### config.mk
export PLATFORM = asap7
export DESIGN_NAME = ddr_app_burst_arbiter
export DESIGN_NICKNAME = d
export VERILOG_FILES = /design/src/rtl/ddr_app_burst_arbiter.sv
export SDC_FILE = /design/constraint.sdc
export NUM_CORES = 1
export LEC_CHECK = 0
export BUFFER_PORTS_ARGS = -buffer_cell BUFx4_ASAP7_75t_R
export CAP_MARGIN = 20
export CELL_PAD_IN_SITES_DETAIL_PLACEMENT = 0
export CELL_PAD_IN_SITES_GLOBAL_PLACEMENT = 1
export CORE_AREA = 1 1 39 39.2
export CORNER = TC
export CTS_BUF_LIST = BUFx8_ASAP7_75t_R
export CTS_CLUSTER_DIAMETER = 10
export DETAILED_ROUTE_END_ITERATION = 8
export DIE_AREA = 0 0 40 40.2
export GPL_TIMING_DRIVEN = 0
export PLACE_DENSITY = 0.44
export SYNTH_ARGS = -nofsm -noshare
export SYNTH_HDL_FRONTEND = slang
export SYNTH_SLANG_ARGS = --single-unit
### constraint.sdc
# times in ps, capacitances in fF
create_clock -name clock -period 570 [get_ports clock]
set_clock_uncertainty 20 [all_clocks]
set_input_delay 0 -clock clock [delete_from_list [all_inputs] [get_ports clock]]
set_output_delay 0 -clock clock [all_outputs]
set_load 3 [all_outputs]
### src/rtl/ddr_app_burst_arbiter.sv
// Purpose: shares one DDR app port between a write burst requester and a read burst requester (round-robin).
// Latency: grant and first app command one cycle after the request is seen in IDLE; one command per app_rdy.
// Backpressure: app_rdy stalls command issue, app_wdf_rdy stalls write beats, read grants wait on outstanding budget.
module ddr_app_burst_arbiter #(
  parameter int ADDR_WIDTH   = 27,
  parameter int DATA_WIDTH   = 256,
  parameter int ADDR_STEP    = 8,
  parameter int MAX_RD_OUTST = 64
) (
  input  logic                    clock,
  input  logic                    rst,
  input  logic                    init_calib_complete,
  // write burst requester
  input  logic                    wr_req,
  input  logic [ADDR_WIDTH-1:0]   wr_addr,
  input  logic [7:0]              wr_len,
  output logic                    wr_gnt,
  input  logic [DATA_WIDTH-1:0]   wr_data,
  input  logic                    wr_dvalid,
  output logic                    wr_dready,
  output logic                    wr_done,
  // read burst requester
  input  logic                    rd_req,
  input  logic [ADDR_WIDTH-1:0]   rd_addr,
  input  logic [7:0]              rd_len,
  output logic                    rd_gnt,
  output logic [DATA_WIDTH-1:0]   rd_data,
  output logic                    rd_dvalid,
  output logic                    rd_err,
  // DDR controller app port
  output logic [ADDR_WIDTH-1:0]   app_addr,
  output logic [2:0]              app_cmd,
  output logic                    app_en,
  input  logic                    app_rdy,
  output logic [DATA_WIDTH-1:0]   app_wdf_data,
  output logic                    app_wdf_wren,
  output logic                    app_wdf_end,
  output logic [DATA_WIDTH/8-1:0] app_wdf_mask,
  input  logic                    app_wdf_rdy,
  input  logic [DATA_WIDTH-1:0]   app_rd_data,
  input  logic                    app_rd_data_valid
);

  // Outstanding counter holds 0..MAX_RD_OUTST; the eligibility sum needs room
  // for a full 256-beat burst on top of that.
  localparam int OUTST_W = $clog2(MAX_RD_OUTST + 1);
  localparam int SUM_W   = $clog2(MAX_RD_OUTST + 257) + 1;

  localparam logic [2:0] CMD_WRITE = 3'b000;
  localparam logic [2:0] CMD_READ  = 3'b001;
  localparam logic [2:0] CMD_IDLE  = 3'b111;

  typedef enum logic [2:0] {
    S_NOP,
    S_IDLE,
    S_WR_CMD,
    S_RD_CMD,
    S_WR_DATA
  } state_t;

  state_t state;
  state_t state_next;

  // Burst context latched at grant time
  logic [7:0]         len_q;
  logic [8:0]         cmd_cnt;
  logic [8:0]         data_cnt;
  logic               last_gnt_rd;   // 1: previous grant went to the reader
  logic [OUTST_W-1:0] outst;

  // Handshake and arbitration terms
  logic               cmd_fire;
  logic               cmd_last;
  logic               rd_cmd_fire;
  logic               data_fire;
  logic [8:0]         len_plus1;
  logic [8:0]         data_cnt_inc;
  logic               wr_data_done;
  logic [SUM_W-1:0]   rd_need;
  logic               rd_elig;
  logic               wr_elig;
  logic               pick_wr;
  logic               pick_rd;
  logic               grant_wr;
  logic               grant_rd;

  // Pass-through channels
  assign rd_data      = app_rd_data;
  assign rd_dvalid    = app_rd_data_valid;
  assign app_wdf_data = wr_data;
  assign app_wdf_wren = data_fire;
  assign app_wdf_end  = 1'b1;
  assign app_wdf_mask = '0;

  assign cmd_fire     = app_en && app_rdy;
  assign cmd_last     = cmd_fire && (cmd_cnt == {1'b0, len_q});
  assign rd_cmd_fire  = cmd_fire && (state == S_RD_CMD);
  assign data_fire    = wr_dvalid && wr_dready;
  assign len_plus1    = {1'b0, len_q} + 9'd1;
  // A beat accepted this very cycle counts toward completion
  assign data_cnt_inc = data_cnt + {8'd0, data_fire};
  assign wr_data_done = (data_cnt_inc == len_plus1);

  // Read bursts are only granted when all their beats fit in the return budget
  assign rd_need = SUM_W'(outst) + SUM_W'(rd_len) + SUM_W'(1);
  assign rd_elig = rd_req && (rd_need <= SUM_W'(MAX_RD_OUTST));
  assign wr_elig = wr_req;

  // Round-robin pick: on a tie the side that did not win last time goes first
  always_comb begin
    pick_wr = 1'b0;
    pick_rd = 1'b0;
    if (wr_elig && rd_elig) begin
      pick_wr = last_gnt_rd;
      pick_rd = !last_gnt_rd;
    end else begin
      pick_wr = wr_elig;
      pick_rd = rd_elig;
    end
  end

  // Grants are only issued from IDLE while calibration is still reported good
  assign grant_wr = (state == S_IDLE) && init_calib_complete && pick_wr;
  assign grant_rd = (state == S_IDLE) && init_calib_complete && pick_rd;

  // Completion pulse coincides with the final command or final data beat
  assign wr_done = ((state == S_WR_CMD)  && cmd_last  && wr_data_done) ||
                   ((state == S_WR_DATA) && data_fire && wr_data_done);

  // State register
  always_ff @(posedge clock) begin
    if (rst) begin
      state <= S_NOP;
    end else begin
      state <= state_next;
    end
  end

  // Next-state logic; calibration is only watched between bursts
  always_comb begin
    state_next = state;
    case (state)
      S_NOP: begin
        if (init_calib_complete) begin
          state_next = S_IDLE;
        end
      end
      S_IDLE: begin
        if (!init_calib_complete) begin
          state_next = S_NOP;
        end else if (grant_wr) begin
          state_next = S_WR_CMD;
        end else if (grant_rd) begin
          state_next = S_RD_CMD;
        end
      end
      S_WR_CMD: begin
        if (cmd_last) begin
          state_next = wr_data_done ? S_IDLE : S_WR_DATA;
        end
      end
      S_RD_CMD: begin
        if (cmd_last) begin
          state_next = S_IDLE;
        end
      end
      S_WR_DATA: begin
        if (data_fire && wr_data_done) begin
          state_next = S_IDLE;
        end
      end
      default: begin
        state_next = S_NOP;
      end
    endcase
  end

  // Moore outputs: command valid/opcode and write-beat acceptance window
  always_comb begin
    app_en    = 1'b0;
    app_cmd   = CMD_IDLE;
    wr_dready = 1'b0;
    case (state)
      S_WR_CMD: begin
        app_en    = 1'b1;
        app_cmd   = CMD_WRITE;
        wr_dready = app_wdf_rdy && (data_cnt <= {1'b0, len_q});
      end
      S_RD_CMD: begin
        app_en  = 1'b1;
        app_cmd = CMD_READ;
      end
      S_WR_DATA: begin
        wr_dready = app_wdf_rdy && (data_cnt <= {1'b0, len_q});
      end
      default: begin
        app_en    = 1'b0;
        app_cmd   = CMD_IDLE;
        wr_dready = 1'b0;
      end
    endcase
  end

  // Grant pulses, burst context capture and address stepping
  always_ff @(posedge clock) begin
    if (rst) begin
      wr_gnt      <= 1'b0;
      rd_gnt      <= 1'b0;
      app_addr    <= '0;
      len_q       <= '0;
      last_gnt_rd <= 1'b1;
    end else begin
      wr_gnt <= grant_wr;
      rd_gnt <= grant_rd;
      if (grant_wr) begin
        app_addr    <= wr_addr;
        len_q       <= wr_len;
        last_gnt_rd <= 1'b0;
      end else if (grant_rd) begin
        app_addr    <= rd_addr;
        len_q       <= rd_len;
        last_gnt_rd <= 1'b1;
      end else if (cmd_fire) begin
        // Address wraps silently at the top of the app address space
        app_addr <= app_addr + ADDR_WIDTH'(ADDR_STEP);
      end
    end
  end

  // Per-burst command and data beat counters
  always_ff @(posedge clock) begin
    if (rst) begin
      cmd_cnt  <= '0;
      data_cnt <= '0;
    end else if (grant_wr || grant_rd) begin
      cmd_cnt  <= '0;
      data_cnt <= '0;
    end else begin
      if (cmd_fire) begin
        cmd_cnt <= cmd_cnt + 9'd1;
      end
      if (data_fire) begin
        data_cnt <= data_cnt + 9'd1;
      end
    end
  end

  // Outstanding read beats; an unexpected return at zero is flagged sticky
  always_ff @(posedge clock) begin
    if (rst) begin
      outst  <= '0;
      rd_err <= 1'b0;
    end else begin
      case ({rd_cmd_fire, app_rd_data_valid})
        2'b10: begin
          outst <= outst + OUTST_W'(1);
        end
        2'b01: begin
          if (outst == '0) begin
            rd_err <= 1'b1;
          end else begin
            outst <= outst - OUTST_W'(1);
          end
        end
        default: begin
          outst <= outst;
        end
      endcase
    end
  end

endmodule

### asap7_excerpts/config.mk
# Excerpt of asap7/config.mk
# The design's config.mk overrides what is set with ?=.
export DONT_USE_CELLS          = *x1p*_ASAP7* *xp*_ASAP7*
export DONT_USE_CELLS          += SDF* ICG*
export IO_PLACER_H             ?= M4
export IO_PLACER_V             ?= M5
export PLACE_DENSITY ?= 0.60
export MIN_ROUTING_LAYER       ?= M2
export MIN_CLK_ROUTING_LAYER   ?= M4
export MAX_ROUTING_LAYER       ?= M7
### asap7_excerpts/tech.lef
# Excerpt of asap7/lef/asap7_tech_1x_201209.lef
LAYER M1
  TYPE ROUTING ;
  DIRECTION VERTICAL ;
  PITCH 0.036 ;
  WIDTH 0.018 ;
END M1
LAYER M2
  TYPE ROUTING ;
  DIRECTION HORIZONTAL ;
  WIDTH 0.018 ;
  PITCH 0.045 0.036 ;
END M2
LAYER M3
  TYPE ROUTING ;
  DIRECTION VERTICAL ;
  PITCH 0.036 ;
  WIDTH 0.018 ;
END M3
LAYER M4
  TYPE ROUTING ;
  DIRECTION HORIZONTAL ;
  PITCH 0.048 ;
  WIDTH 0.024 ;
END M4
LAYER M5
  TYPE ROUTING ;
  DIRECTION VERTICAL ;
  PITCH 0.048 ;
  WIDTH 0.024 ;
END M5
LAYER M6
  TYPE ROUTING ;
  DIRECTION HORIZONTAL ;
  PITCH 0.064 ;
  WIDTH 0.032 ;
END M6
LAYER M7
  TYPE ROUTING ;
  DIRECTION VERTICAL ;
  PITCH 0.064 ;
  WIDTH 0.032 ;
  TYPE ROUTING ;
  DIRECTION VERTICAL ;
END M7
# Excerpt of asap7/lef/asap7sc7p5t_28_R_1x_220121a.lef
SITE asap7sc7p5t
  CLASS CORE ;
  SIZE 0.054 BY 0.270 ;
END asap7sc7p5t
### asap7_excerpts/setRC.tcl
# Excerpt of asap7/setRC.tcl
# kohm/um and fF/um, for estimates until the routed wires are extracted.
set_layer_rc -layer M2 -resistance 4.62311E-02 -capacitance 1.84542E-01
set_layer_rc -layer M3 -resistance 3.63251E-02 -capacitance 1.53955E-01
set_layer_rc -layer M4 -resistance 2.03083E-02 -capacitance 1.89434E-01
set_layer_rc -layer M5 -resistance 1.93005E-02 -capacitance 1.71593E-01
set_layer_rc -layer M6 -resistance 1.18619E-02 -capacitance 1.76146E-01
set_layer_rc -layer M7 -resistance 1.25311E-02 -capacitance 1.47030E-01
set_wire_rc -signal -resistance 3.23151E-02 -capacitance 1.73323E-01
set_wire_rc -clock -resistance 5.13971E-02 -capacitance 1.44549E-01
### asap7_excerpts/cells.lib
/* Parts of the Liberty data used for synthesis and timing (excerpt, values as in the source). It
   holds, for a selection of cell families, the type with the most instances after synthesis (run
   1). Some cells of the worst setup path after layout (run 1) are included. Some of that path's
   arcs have their delay table, with only the index points near the path's slews and loads. All
   files have the units and conditions of the first. Other cells, attributes and tables are omitted.
   */
/* asap7/lib/NLDM/asap7sc7p5t_INVBUF_RVT_TT_nldm_220122.lib.gz */
library (asap7sc7p5t_INVBUF_RVT_TT_nldm_211120) {
  delay_model : table_lookup;
  capacitive_load_unit (1,ff);
  leakage_power_unit : "1pW";
  time_unit : "1ps";
  voltage_unit : "1V";
  nom_temperature : 25;
  nom_voltage : 0.7;
  operating_conditions (PVT_0P7V_25C) {
    process : 1;
    temperature : 25;
    voltage : 0.7;
  }
  lu_table_template (delay_template_7x7_x1) {
    variable_1 : input_net_transition;
    variable_2 : total_output_net_capacitance;
  }
  cell (BUFx2_ASAP7_75t_R) {
    area : 0.0729;
    leakage_power () {
      value : 136.426;
    }
    pin (Y) {
      direction : output;
      function : "A";
      max_capacitance : 92.16;
      timing () {
        related_pin : "A";
        timing_sense : positive_unate;
        timing_type : combinational;
        cell_rise (delay_template_7x7_x1) {
          index_1 ("10, 20, 40, 80");
          index_2 ("5.76, 11.52");
          values ( \
            "28.3809, 39.8884", \
            "31.5351, 43.0399", \
            "37.1229, 48.6769", \
            "44.615, 56.2311" \
          );
        }
      }
    }
    pin (A) {
      direction : input;
      capacitance : 0.534279;
    }
  }
  cell (INVx1_ASAP7_75t_R) {
    area : 0.04374;
    leakage_power () {
      value : 51.1588;
    }
    pin (Y) {
      direction : output;
      function : "!A";
      max_capacitance : 46.08;
    }
    pin (A) {
      direction : input;
      capacitance : 0.619928;
    }
  }
}
/* asap7/lib/NLDM/asap7sc7p5t_OA_RVT_TT_nldm_211120.lib.gz */
library (asap7sc7p5t_OA_RVT_TT_nldm_211120) {
  lu_table_template (delay_template_7x7_x1) {
    variable_1 : input_net_transition;
    variable_2 : total_output_net_capacitance;
  }
  cell (OA21x2_ASAP7_75t_R) {
    area : 0.10206;
    pin (Y) {
      direction : output;
      function : "(A1 * B) + (A2 * B)";
      max_capacitance : 92.16;
      timing () {
        related_pin : "A2";
        timing_sense : positive_unate;
        timing_type : combinational;
        cell_rise (delay_template_7x7_x1) {
          index_1 ("10, 20");
          index_2 ("1.44, 2.88");
          values ( \
            "21.9589, 25.6327", \
            "25.0815, 28.7889" \
          );
        }
      }
    }
    pin (A1) {
      direction : input;
      capacitance : 0.554684;
    }
    pin (A2) {
      direction : input;
      capacitance : 0.584891;
    }
    pin (B) {
      direction : input;
      capacitance : 0.572654;
    }
  }
}
/* asap7/lib/NLDM/asap7sc7p5t_SEQ_RVT_TT_nldm_220123.lib */
library (asap7sc7p5t_SEQ_RVT_TT_nldm_220123) {
  lu_table_template (delay_template_7x7) {
    variable_1 : input_net_transition;
    variable_2 : total_output_net_capacitance;
  }
  cell (DFFHQNx1_ASAP7_75t_R) {
    area : 0.2916;
    leakage_power () {
      value : 229.737;
    }
    pin (QN) {
      direction : output;
      function : "IQN";
      max_capacitance : 46.08;
      timing () {
        related_pin : "CLK";
        timing_sense : non_unate;
        timing_type : rising_edge;
        cell_rise (delay_template_7x7) {
          index_1 ("5, 10, 20");
          index_2 ("0.72, 1.44");
          values ( \
            "46.8856, 51.7585", \
            "48.6113, 53.4897", \
            "51.8696, 56.7494" \
          );
        }
      }
    }
    pin (CLK) {
      direction : input;
      capacitance : 0.474736;
    }
    pin (D) {
      direction : input;
      capacitance : 0.558822;
    }
    ff (IQN,IQNN) {
      clocked_on : "CLK";
      next_state : "!D";
    }
  }
}
/* asap7/lib/NLDM/asap7sc7p5t_SIMPLE_RVT_TT_nldm_211120.lib.gz */
library (asap7sc7p5t_SIMPLE_RVT_TT_nldm_211120) {
  lu_table_template (delay_template_7x7_x1) {
    variable_1 : input_net_transition;
    variable_2 : total_output_net_capacitance;
  }
  cell (NAND2x1_ASAP7_75t_R) {
    area : 0.08748;
    pin (Y) {
      direction : output;
      function : "(!A) + (!B)";
      max_capacitance : 46.08;
      timing () {
        related_pin : "B";
        timing_sense : negative_unate;
        timing_type : combinational;
        cell_rise (delay_template_7x7_x1) {
          index_1 ("10, 20, 40");
          index_2 ("5.76, 11.52");
          values ( \
            "30.5922, 53.3917", \
            "34.1504, 57.0868", \
            "41.8162, 64.6018" \
          );
        }
      }
    }
    pin (A) {
      direction : input;
      capacitance : 0.990183;
    }
    pin (B) {
      direction : input;
      capacitance : 0.990331;
    }
  }
  cell (OR3x1_ASAP7_75t_R) {
    area : 0.08748;
    leakage_power () {
      value : 98.7865;
    }
    pin (Y) {
      direction : output;
      function : "(A) + (B) + (C)";
      max_capacitance : 46.08;
      timing () {
        related_pin : "B";
        timing_sense : positive_unate;
        timing_type : combinational;
        cell_fall (delay_template_7x7_x1) {
          index_1 ("5, 10, 20");
          index_2 ("0.72, 1.44, 2.88");
          values ( \
            "27.4302, 31.0292, 36.947", \
            "28.5706, 32.1562, 38.094", \
            "30.9661, 34.5532, 40.4876" \
          );
        }
      }
    }
    pin (A) {
      direction : input;
      capacitance : 0.591509;
    }
    pin (B) {
      direction : input;
      capacitance : 0.553062;
    }
    pin (C) {
      direction : input;
      capacitance : 0.553348;
    }
  }
}
# [The excerpt's cells in the synthesized netlist (run 1)]
[synth_cell_usage] cell_type="BUFx2" count=583 total_area_um2=42.501
[synth_cell_usage] cell_type="INVx1" count=80 total_area_um2=3.499
[synth_cell_usage] cell_type="DFFHQNx1" count=67 total_area_um2=19.537
[synth_cell_usage] cell_type="OR3x1" count=41 total_area_um2=3.587
[synth_cell_usage] cell_type="OA21x2" count=34 total_area_um2=3.470
[synth_cell_usage] cell_type="NAND2x1" count=32 total_area_um2=2.799
[synth_cell_usage] cell_type="other types (35)" count=305 total_area_um2=34.700
[synth_cell_usage] cell_type="all cells" count=1142 total_area_um2=110.094

# [Slew, load and delay along the final worst setup path (run 1)]
# With extracted wires. A load is pins plus wire; the timer also models wire resistance, so a delay can differ from the table's value at that load.
[layout_launch] path_kind="register -> register" launch_clock_arrival_ps=57.6
[layout_arcs] cell_type="DFFHQNx1" arc="CLK -> QN" edges="rise -> rise" wire_delay_in_ps=0.0 input_slew_ps=16.1 fanout=1 load_fF=0.55 cell_delay_ps=49.4 t_out_ps=107.1
[layout_arcs] cell_type="BUFx2" arc="A -> Y" edges="rise -> rise" wire_delay_in_ps=0.0 input_slew_ps=15.9 fanout=9 load_fF=7.65 cell_delay_ps=33.5 t_out_ps=140.6
[layout_arcs] cell_type="XNOR2x2" arc="A -> Y" edges="rise -> fall" wire_delay_in_ps=0.4 input_slew_ps=39.0 fanout=1 load_fF=0.50 cell_delay_ps=40.6 t_out_ps=181.6
[layout_arcs] cell_type="OA211x2" arc="B -> Y" edges="fall -> fall" wire_delay_in_ps=0.0 input_slew_ps=8.9 fanout=2 load_fF=1.57 cell_delay_ps=36.8 t_out_ps=218.4
[layout_arcs] cell_type="AO32x1" arc="A2 -> Y" edges="fall -> fall" wire_delay_in_ps=0.1 input_slew_ps=15.8 fanout=1 load_fF=0.64 cell_delay_ps=30.4 t_out_ps=248.8
[layout_arcs] cell_type="OA22x2" arc="B2 -> Y" edges="fall -> fall" wire_delay_in_ps=0.0 input_slew_ps=11.5 fanout=3 load_fF=3.32 cell_delay_ps=32.2 t_out_ps=281.1
[layout_arcs] cell_type="OA21x2" arc="A2 -> Y" edges="fall -> fall" wire_delay_in_ps=1.0 input_slew_ps=19.8 fanout=3 load_fF=2.33 cell_delay_ps=30.3 t_out_ps=312.4
[layout_arcs] cell_type="OR3x1" arc="B -> Y" edges="fall -> fall" wire_delay_in_ps=0.1 input_slew_ps=14.6 fanout=1 load_fF=0.79 cell_delay_ps=30.0 t_out_ps=342.4
[layout_arcs] cell_type="BUFx2" arc="A -> Y" edges="fall -> fall" wire_delay_in_ps=0.1 input_slew_ps=12.5 fanout=10 load_fF=8.76 cell_delay_ps=32.3 t_out_ps=374.9
[layout_arcs] cell_type="AND2x2" arc="A -> Y" edges="fall -> fall" wire_delay_in_ps=0.8 input_slew_ps=37.7 fanout=3 load_fF=3.21 cell_delay_ps=34.8 t_out_ps=410.5
[layout_arcs] cell_type="NAND2x1" arc="B -> Y" edges="fall -> rise" wire_delay_in_ps=0.8 input_slew_ps=17.0 fanout=8 load_fF=7.18 cell_delay_ps=37.3 t_out_ps=448.6
[layout_arcs] cell_type="BUFx2" arc="A -> Y" edges="rise -> rise" wire_delay_in_ps=0.3 input_slew_ps=76.5 fanout=10 load_fF=10.77 cell_delay_ps=52.9 t_out_ps=501.9
[layout_arcs] cell_type="OA211x2" arc="B -> Y" edges="rise -> rise" wire_delay_in_ps=1.3 input_slew_ps=55.0 fanout=1 load_fF=0.96 cell_delay_ps=36.4 t_out_ps=539.5
[layout_arcs] cell_type="OA21x2" arc="A2 -> Y" edges="rise -> rise" wire_delay_in_ps=0.1 input_slew_ps=13.2 fanout=1 load_fF=0.68 cell_delay_ps=21.0 t_out_ps=560.7
[layout_path_end] arrival_ps=560.7 required_ps=596.3 slack_ps=35.6

==> impl_results.md, run 1 <==
- Outcome: finished clean
- # clock sinks: 67
- Origin of the worst setup path: outst[3]
- Total global routing overflow: 0
- Critical path's most frequent cell: BUFx2
- Worst path slowest cell: BUFx2
- Crit Reg-Reg Endpoint: app_addr[22]
- CP top delay family: compound AO/OA/AOI/OAI gates
- Yosys warnings: 1
- RR Startpoint: outst[3]
- Initial core utilization: 0.0762
- R2R Setup Slk: 36 ps
- Clock insertion delay at the later pin of the skew report: 59 ps
- Final setup viols: 0
- Worst setup margin: 35.6 ps
- Largest area contributor in the netlist: BUFx2
- Post-CTS Setup Bufs: 0
- Yosys cell types: 41
- Lkg Pwr: 200 nW
- Total GRT Usage: 0.0573
- Achievable clock frequency: 1870 MHz
- CP max stage delay: 53 ps
- Critical Path Start Type: flip-flop
- DRC errors left: 0
- Setup TNS: 0 ps
- Worst hold margin: 3.60 ps
- Chip width: 40 um
- Largest cells by area after synthesis: BUFx2 (39%), DFFHQNx1 (18%), XNOR2x2 (4.1%), OA211x2 (3.9%), OR3x1 (3.3%)
- Slew Viols, Final: 0
- Critical Path Fanout Max: 10
- DP Wirelength: 7410 um
- Gate power share: 0.593
- Synth Register Bits: 67
- Worst slack at placement: 25.6 ps
- WL final: 8070 um
- Crit-path cells: BUFx2, XNOR2x2, OA211x2, AO32x1, OA22x2, OA21x2, OR3x1, BUFx2, AND2x2, NAND2x1, BUFx2, OA211x2, OA21x2
- WP buf/inv: 3
- Largest net degree at the start of global routing: 13
- Sequential share of power: 0.234
- Levels on crit path: 13
- Clock buffer depth: 2
- P_int: 0.461 mW
- PwrDens: 3790 mW/mm2
- TritonCTS clock tree: done
- P_sw: 0.278 mW
- Final Cell Area: 195 um2
- Critical Path AT: 561 ps
- Post-synth top flop: DFFHQNx1
- Die Ht: 40.2 um
- CP Capture Type: flip-flop
- Slew @ Worst Pin: 103 ps
- Port buffer count: 627
- # diodes: 0
- Remaining antenna violation count: 0
- Clock power frac: 0.173
- Routability Congestion: 0.628
- Type of the worst setup path: flip-flop to flip-flop
- Top cell type's share of synthesized area: 0.386
- Mapped Avg Cell Area: 0.0964 um2
- Fill count: 5867
- Placement Cell Area: 186 um2
- Worst rel slew slack: 0.678
- Unrepaired setup endpoints after global routing: no
- Vias in the first global route: 12.6k
- Fraction of registers with async set or reset after synthesis: 0
- CTS root buffer: BUFx8
- Vias per inst: 5.67
- Core footprint: 0.00145 mm2
- First-pass GRT wire length: 10300 um
- Pre-antenna DRT Iters: 4
- 1st-iter DRT viols: 135
- Row cnt: 141
- Syn Inst Count: 1142
- Hold WC Path Type: input pin to flip-flop
- Post_cts resized: 0
- Worst setup path endpoint: app_addr[22]
- Required @ worst endpoint: 596 ps
- DR vias: 12.8k
- H-Tree Depth: 3
- Period utilization: 0.938
- Die area: 0.00161 mm2
- Sequential share of the synthesized area: 0.177
- Avg WL per Cell: 3.56 um
- Final min period: 534 ps
- Sw Share: 0.376
- Share of layout cells above drive strength 1: 0.779
- Layout area overhead: 77.0%
- Worst-path clk slew: 17 ps
- Most frequent cells in the layout: BUFx2 (678), BUFx4 (627), INVx1 (80), DFFHQNx1 (67), OR3x1 (41)
- Commonest non-fill, non-tap cell in the layout: BUFx2
- Nets@finish: 2499
- Max VDD drop: 1300 uV
- Fin. Hold Viols: 0
- Max-cap violations: 0
- Area of the mapped netlist: 110 um2
- Ports: 1174
- Post-layout util: 0.135
- Total CTS buffers: 9
- FF-to-FF path depth: 13
- Worst hold stages: 5
## cell usage after synthesis, types with 2 or more instances
cell type	number
AO32x1	10
AND2x2	28
OR5x1	5
FAx1	2
BUFx2	583
AO22x1	4
XNOR2x2	28
AND4x1	9
XOR2x2	11
OR2x2	19
INVx1	80
NAND2x1	32
OA22x2	2
AO221x1	10
OA211x2	37
OR3x1	41
NOR2x1	23
AND5x1	4
AOI22x1	6
OR4x1	13
OA21x2	34
DFFHQNx1	67
AND3x1	33
AO21x1	23
OAI21x1	12
AOI21x1	11
## worst register-to-register path, delay by kind of cell, from the launching register on
family	cells	stage delay, ps
XOR/XNOR	1	41
flip-flops	1	49
buffers and inverters	3	119
AND/OR/NAND/NOR	3	104
AO/OA/AOI/OAI	6	190
## sequential cells by signal, indices dropped and copies added, names as in the netlist
register / cells
rd_err: 1
cmd_cnt: 9
outst: 7
len_q: 8
last_gnt_rd: 1
app_addr: 27
rd_gnt: 1
state: 3
data_cnt: 9
wr_gnt: 1
## per-layer routing
layer	up-vias	share of wire	wire, um	GRT usage
M6	0	0	0	0
M7	-	0	0	0
M4	643	0.15	1230	0.0444
M2	6053	0.34	2760	0.107
M1	4664	-	-	-
M5	2	0.11	852	0.0337
M3	1479	0.40	3230	0.101
## timing repair
item | 4_1_cts | 5_1_grt
setup endpoints to repair | 0 | 3
endpoints found under the hold margin | 37 | 0
hold buffers | 96 | 0
## power by group through the flow
stage / logic, mW / registers (mW) / clock network [mW]
after floorplan: 0.262 / 0.175 / 0
after global placement: 0.432 / 0.178 / 0
after detailed placement: 0.430 / 0.178 / 0
after CTS: 0.446 / 0.173 / 0.131
after global routing: 0.459 / 0.174 / 0.136
final: 0.438 / 0.173 / 0.128
## stage by stage
stage | total power, mW | instances
after global routing | 0.769 | 2264
after CTS | 0.750 | 2265
final | 0.739 | 2264
after global placement | 0.611 | 2153
after floorplan | 0.436 | 1173
after detailed placement | 0.608 | 2153
## kinds of logic after synthesis
| family | after synthesis | synth area share |
|---|---|---|
| DFF | 67 | 0.177 |
| adders and majority gates | 3 | 0.00490 |
| other | 2 | 0.000795 |
| buffers and inverters | 663 | 0.418 |
| xor gates and xnor gates | 40 | 0.0584 |
| and+or+nand+nor | 209 | 0.173 |
| AOI/OAI and AO/OA | 158 | 0.168 |
## how the worst min path moves through the flow
stage           startpoint      endpoint
2_1_floorplan  wr_addr[16]  app_addr[16]
3_3_place_gp   wr_addr[16]  app_addr[16]
3_5_place_dp   wr_addr[16]  app_addr[16]
4_1_cts        rd_addr[20]  app_addr[20]
5_1_grt        wr_addr[24]  app_addr[24]
6_report            wr_req      state[1]
## layout make-up
| class | count | area, um2 | area share |
|---|---|---|---|
| repair buffers | 723 | 71.0 | 0.364 |
| clock inverters | 6 | 0.481 | 0.00247 |
| multi-input cells | 410 | 44.5 | 0.228 |
| plain buffers | 582 | 42.4 | 0.218 |
| tie cells | 33 | 1.44 | 0.00741 |
| clock buffers | 10 | 1.75 | 0.00898 |
| flip-flops and latches | 67 | 19.5 | 0.100 |
| inverters | 80 | 3.50 | 0.0180 |
| well taps | 353 | 10.3 | 0.0528 |
No activity file was read; power rests on OpenSTA's default activity.
==> run 2: changes to the inputs <==
--- a/config.mk
+++ b/config.mk
@@ -16,6 +16,7 @@
 export DETAILED_ROUTE_END_ITERATION = 8
 export DIE_AREA = 0 0 40 40.2
 export GPL_TIMING_DRIVEN = 0
+export MAX_ROUTING_LAYER = M5
 export PLACE_DENSITY = 0.44
 export SYNTH_ARGS = -nofsm -noshare
 export SYNTH_HDL_FRONTEND = slang
==> impl_results.md, run 2 (synthesis gave the netlist of run 1 again) <==
- Ports: 1174 (unchanged)
- CP max stage delay: 49 ps (-3 ps)
- R2R Setup Slk: 27 ps (-9 ps)
- # diodes: 0 (unchanged)
- Register area: 19.5 um2 (unchanged)
- Multi-input logic area: 44.5 um2 (unchanged)
- Worst rel slew slack: 0.672 (-0.00637)
- Type of the worst setup path: flip-flop to flip-flop
- Crit Reg-Reg Endpoint: app_addr[20]
- Layout area overhead: 77.2%
- Largest net degree at the start of global routing: 13 (unchanged)
- Post-layout util: 0.135 (+0.000151)
- Gate power share: 0.594 (about the same)
- Required @ worst endpoint: 605 ps (+8 ps)
- CP top delay family: buffers and inverters
- Port buffer count: 627 (unchanged)
- Critical Path Fanout Max: 10 (unchanged)
- Max VDD drop: 1310 uV (+0.61%)
- Sw Share: 0.376 (about the same)
- Critical path's most frequent cell: BUFx2
- P_sw: 0.278 mW (about the same)
- Worst path slowest cell: DFFHQNx1
- Pre-antenna DRT Iters: 4 (unchanged)
- Routability Congestion: 0.702 (+12%)
- Overall power: 0.739 mW (about the same)
- P_int: 0.461 mW (about the same)
- FF-to-FF path depth: 16 (+3)
- WP buf/inv: 7 (+4)
- DRC errors left: 0 (unchanged)
- Most flop-heavy register: app_addr
- Max reg flops: 27 (unchanged)
- DR vias: 12.9k (+0.61%)
- Clock insertion delay at the later pin of the skew report: 62 ps (+3 ps)
- Final min period: 543 ps (+8.97 ps)
- Vias in the first global route: 12.6k (+0.0079%)
- CP Capture Type: flip-flop
- RR Startpoint: outst[3]
- Initial core utilization: 0.0762 (unchanged)
- Die Ht: 40.2 um (unchanged)
- Clock buffer depth: 2 (unchanged)
- Most frequent cells in the layout: BUFx2 (681), BUFx4 (627), INVx1 (80), DFFHQNx1 (67), OR3x1 (41)
- Die area: 0.00161 mm2 (unchanged)
- Slew Viols, Final: 0 (unchanged)
- Period utilization: 0.953 (+0.0157)
- Share of layout cells above drive strength 1: 0.779 (about the same)
- Avg WL per Cell: 3.56 um (-0.14%)
- Hold WC Path Type: input pin to flip-flop
- Worst slack at placement: 25.5 ps (-0.0630 ps)
- Origin of the worst setup path: outst[3]
- DP Wirelength: 7410 um (unchanged)
- Worst-path clk slew: 16 ps (about the same)
- Achievable clock frequency: 1840 MHz (-1.7%)
- CTS root buffer: BUFx8
- Nets@finish: 2502 (+0.12%)
- Levels on crit path: 16 (+3)
- Worst setup path endpoint: app_addr[20]
- Chip width: 40 um (unchanged)
- Remaining antenna violation count: 0 (unchanged)
- Total CTS buffers: 9 (unchanged)
- PwrDens: 3790 mW/mm2 (-0.12%)
- Worst setup margin: 26.6 ps (-8.97 ps)
- H-Tree Depth: 3 (unchanged)
- Commonest non-fill, non-tap cell in the layout: BUFx2
- Setup TNS: 0 ps (unchanged)
- Lkg Pwr: 200 nW (+0.13%)
- TritonCTS clock tree: done
- Critical Path Start Type: flip-flop
- Unrepaired setup endpoints after global routing: no
- Worst hold margin: 2.39 ps (-1.22 ps)
- Slew @ Worst Pin: 105 ps (+2.04 ps)
- Max-cap violations: 0 (unchanged)
- Vias per inst: 5.70 (+0.47%)
- Clock power frac: 0.172 (about the same)
- Fin. Hold Viols: 0 (unchanged)
- Total global routing overflow: 0 (unchanged)
- WL final: 8070 um (about the same)
- Post_cts resized: 0 (unchanged)
- Critical Path AT: 578 ps (+17 ps)
- Outcome: finished clean
- Crit-path cells: BUFx2, XNOR2x2, OA211x2, AO32x1, OA22x2, OA21x2, OR3x1, BUFx2, BUFx2, BUFx2, NOR2x1, BUFx2, OR3x1, BUFx2, AOI21x1, BUFx2
- Total GRT Usage: 0.0745 (+0.0172)
- Sequential share of power: 0.234 (about the same)
- 1st-iter DRT viols: 156 (+16%)
- Core footprint: 0.00145 mm2 (unchanged)
- Row cnt: 141 (unchanged)
- Final setup viols: 0 (unchanged)
- Biggest regs: app_addr x27, cmd_cnt x9, data_cnt x9
- # clock sinks: 67 (unchanged)
- First-pass GRT wire length: 10300 um (about the same)
- Fill count: 5869 (+0.034%)
[run 2: how the worst min path moves through the flow]
stage,startpoint,to,depth (start not counted),slack [ps]
floorplan,wr_addr[16],app_addr[16],2,-11
global placement,wr_addr[16],app_addr[16],3,15
detailed placement,wr_addr[16],app_addr[16],3,16
CTS,wr_addr[25],app_addr[25],4,0.08
global route,rd_addr[11],app_addr[11],6,1
finish,rd_addr[11],app_addr[11],6,2
[run 2: final cells by class]
type	count	area share
Sequential cell	67	0.100
Multi-Input combinational cell	410	0.228
Clock inverter	6	0.00247
Timing Repair Buffer	726	0.365
Tie cell	33	0.00740
Tap cell	353	0.0528
Clock buffer	10	0.00897
Buffer	582	0.217
Inverter	80	0.0179
[run 2: worst min-delay path: stages]
cell and delay, ps:
BUFx4 22, NAND2x1 11, OA211x2 23, OR3x1 15, OA21x2 17, NOR2x1 8
[run 2: per-layer routing]
metal	global-route usage	part of all wire	routed length, um	vias up
M1	-	-	-	4669
M2	0.113	0.36	2920	6130
M3	0.102	0.40	3250	1472
M4	0.0378	0.13	1080	648
M5	0.0317	0.10	819	0
M6	-	0	0	0
M7	-	0	0	-
[run 2: power by group through the flow]
stage / sequential (mW) / combinational, mW / clock, mW
floorplan: 0.175 / 0.262 / 0
global placement: 0.178 / 0.432 / 0
detailed placement: 0.178 / 0.430 / 0
CTS: 0.173 / 0.446 / 0.131
global route: 0.174 / 0.460 / 0.136
finish: 0.173 / 0.439 / 0.127
[run 2: repair_timing]
| action | 4_1_cts | 5_1_grt |
|---|---|---|
| setup buffers | 0 | 0 |
| endpoints found under the setup margin | 0 | 4 |
| endpoints found under the hold margin | 37 | 2 |
| hold buffers | 97 | 2 |
[run 2: metrics by stage]
| stage | area [um2] | std cells |
|---|---|---|
| after floorplan | 111 | 1173 |
| after global placement | 186 | 2153 |
| after detailed placement | 186 | 2153 |
| after CTS | 195 | 2266 |
| after global routing | 195 | 2267 |
| final | 195 | 2267 |
==> run 3: changes to the inputs <==
==> constraint.sdc (replaced) <==
# times in ps, capacitances in fF
create_clock -name clock -period 614 [get_ports clock]
set_clock_uncertainty 20 [all_clocks]
set_input_delay 0 -clock clock [delete_from_list [all_inputs] [get_ports clock]]
set_output_delay 0 -clock clock [all_outputs]
set_load 3 [all_outputs]
==> impl_results.md, run 3 (synthesis gave the netlist of run 1 again) <==
- Total CTS buffers: 9 (unchanged)
- Hold WC Path Type: input pin to flip-flop
- Core footprint: 0.00145 mm2 (unchanged)
- DR vias: 12.9k (+0.054%)
- 1st-iter DRT viols: 171 (+9.6%)
- Crit Reg-Reg Endpoint: len_q[2]
- Most frequent cells in the layout: BUFx2 (682), BUFx4 (627), INVx1 (80), DFFHQNx1 (67), OR3x1 (41)
- Fin. Hold Viols: 0 (unchanged)
- Remaining antenna violation count: 0 (unchanged)
- Register area: 19.5 um2 (unchanged)
- Levels on crit path: 15 (-1)
- Max reg flops: 27 (unchanged)
- Final Cell Area: 195 um2 (about the same)
- R2R Setup Slk: 51 ps (+24 ps)
- Post_cts resized: 0 (unchanged)
- Max VDD drop: 1210 uV (-7.6%)
- Fill count: 5870 (+0.017%)
- CP top delay family: buffers and inverters
- Critical Path Fanout Max: 10 (unchanged)
- Post-CTS Setup Bufs: 0 (unchanged)
- Die Ht: 40.2 um (unchanged)
- Die area: 0.00161 mm2 (unchanged)
- Total GRT Usage: 0.0745 (about the same)
- CP max stage delay: 51 ps (about the same)
- Placement Cell Area: 186 um2 (unchanged)
- Routed length on M3: 3280 um (+0.86%)
- Outcome: finished clean
- Initial core utilization: 0.0762 (unchanged)
- Total global routing overflow: 0 (unchanged)
- Unrepaired setup endpoints after global routing: no
- Port buffer count: 627 (unchanged)
- CP Capture Type: flip-flop
- Critical Path Start Type: flip-flop
- Setup TNS: 0 ps (unchanged)
- TritonCTS clock tree: done
- Worst rel slew slack: 0.729 (+0.0570)
- Achievable clock frequency: 1780 MHz (-3.5%)
- Worst-path clk slew: 17 ps (about the same)
- FF-to-FF path depth: 15 (-1)
- First-pass GRT wire length: 10300 um (unchanged)
- WP buf/inv: 7 (unchanged)
- Largest net degree at the start of global routing: 13 (unchanged)
- Chip width: 40 um (unchanged)
- PwrDens: 3520 mW/mm2 (-7.1%)
- Worst setup path endpoint: len_q[2]
- # clock sinks: 67 (unchanged)
- Worst path slowest cell: BUFx2
- Avg WL per Cell: 3.57 um (+0.41%)
- Share of layout cells above drive strength 1: 0.779 (about the same)
- Routability Congestion: 0.702 (unchanged)
- Hold buffer count at CTS: 97 (unchanged)
- Commonest non-fill, non-tap cell in the layout: BUFx2
- Lkg Pwr: 201 nW (about the same)
- # diodes: 0 (unchanged)
- Ports: 1174 (unchanged)
- WL final: 8100 um (+0.46%)
- Critical path's most frequent cell: BUFx2
- Most flop-heavy register: app_addr
- Row cnt: 141 (unchanged)
- Clock buffer depth: 2 (unchanged)
- Clock insertion delay at the later pin of the skew report: 62 ps (about the same)
- Max-cap violations: 0 (unchanged)
- Type of the worst setup path: flip-flop to flip-flop
- Worst setup margin: 50.7 ps (+24.1 ps)
- Slew @ Worst Pin: 86.7 ps (-18.2 ps)
- CTS root buffer: BUFx8
- Final setup viols: 0 (unchanged)
- Pre-antenna DRT Iters: 4 (unchanged)
- Crit-path cells: BUFx2, XNOR2x2, OA211x2, AO32x1, OA22x2, OA211x2, BUFx2, BUFx2, BUFx2, AOI22x1, BUFx2, OA21x2, BUFx2, NOR2x1, BUFx2
- Layout area overhead: 77.3% (about the same)
- DRC errors left: 0 (unchanged)
- RR Startpoint: outst[3]
- Nets@finish: 2503 (+0.040%)
- Vias per inst: 5.70 (about the same)
- Multi-input logic area: 44.5 um2 (unchanged)
- Biggest regs: app_addr x27, cmd_cnt x9, data_cnt x9
- M4 wire length: 1080 um (+0.46%)
- Overall power: 0.686 mW (-7.1%)
- Vias in the first global route: 12.6k (-0.048%)
- Origin of the worst setup path: outst[3]
- Worst slack at placement: 69.5 ps (+44.0 ps)
- H-Tree Depth: 3 (unchanged)
- Slew Viols, Final: 0 (unchanged)
- DP Wirelength: 7410 um (unchanged)
- Post-layout util: 0.135 (about the same)
- Final min period: 563 ps (+19.9 ps)
- Required @ worst endpoint: 649 ps (+45 ps)
- Period utilization: 0.917 (-0.0358)
- Critical Path AT: 599 ps (+21 ps)
- M2 WL: 2930 um (+0.51%)
-- run 3: routing by layer --
| metal | GRT usage | share of wire |
|---|---|---|
| M7 | - | 0 |
| M6 | - | 0 |
| M5 | 0.0314 | 0.10 |
| M4 | 0.0378 | 0.13 |
| M3 | 0.102 | 0.40 |
| M2 | 0.113 | 0.36 |
-- run 3: final cells by class --
class                   instances  share of cell area
tie cells                      33             0.00740
plain buffers                 583               0.218
flip-flops and latches         67               0.100
clock buffers                  10             0.00896
repair buffers                726               0.365
inverters                      80              0.0179
well taps                     353              0.0527
multi-input cells             410               0.228
clock inverters                 6             0.00247
-- run 3: how the worst min path moves through the flow --
stage                 from           end  slack, ps  cells after the start
3_5_place_dp   wr_addr[16]  app_addr[16]         16                      3
4_1_cts        wr_addr[25]  app_addr[25]       0.08                      4
5_1_grt        rd_addr[11]  app_addr[11]          1                      6
6_report        rd_addr[7]   app_addr[7]          2                      6
2_1_floorplan  wr_addr[16]  app_addr[16]        -11                      2
3_3_place_gp   wr_addr[16]  app_addr[16]         15                      3
-- run 3: tightest hold or removal path: cells and delay by family --
kind	cells	cell delay [ps]
AND/OR/NAND/NOR	3	33
buffers and inverters	1	23
AO/OA/AOI/OAI	2	40
-- run 3: where the power goes --
group | total (mW) | internal (mW) | switching [mW] | leakage [nW]
registers | 0.160 | 0.149 | 0.0119 | 14.7
clock network | 0.119 | 0.0594 | 0.0592 | 2.92
logic | 0.407 | 0.220 | 0.187 | 183
-- run 3: through the flow --
stage	hold WS, ps	instances
floorplan	-11.4	1173
global placement	15.1	2153
detailed placement	15.8	2153
CTS	0.0768	2266
global route	1.16	2268
finish	1.89	2268
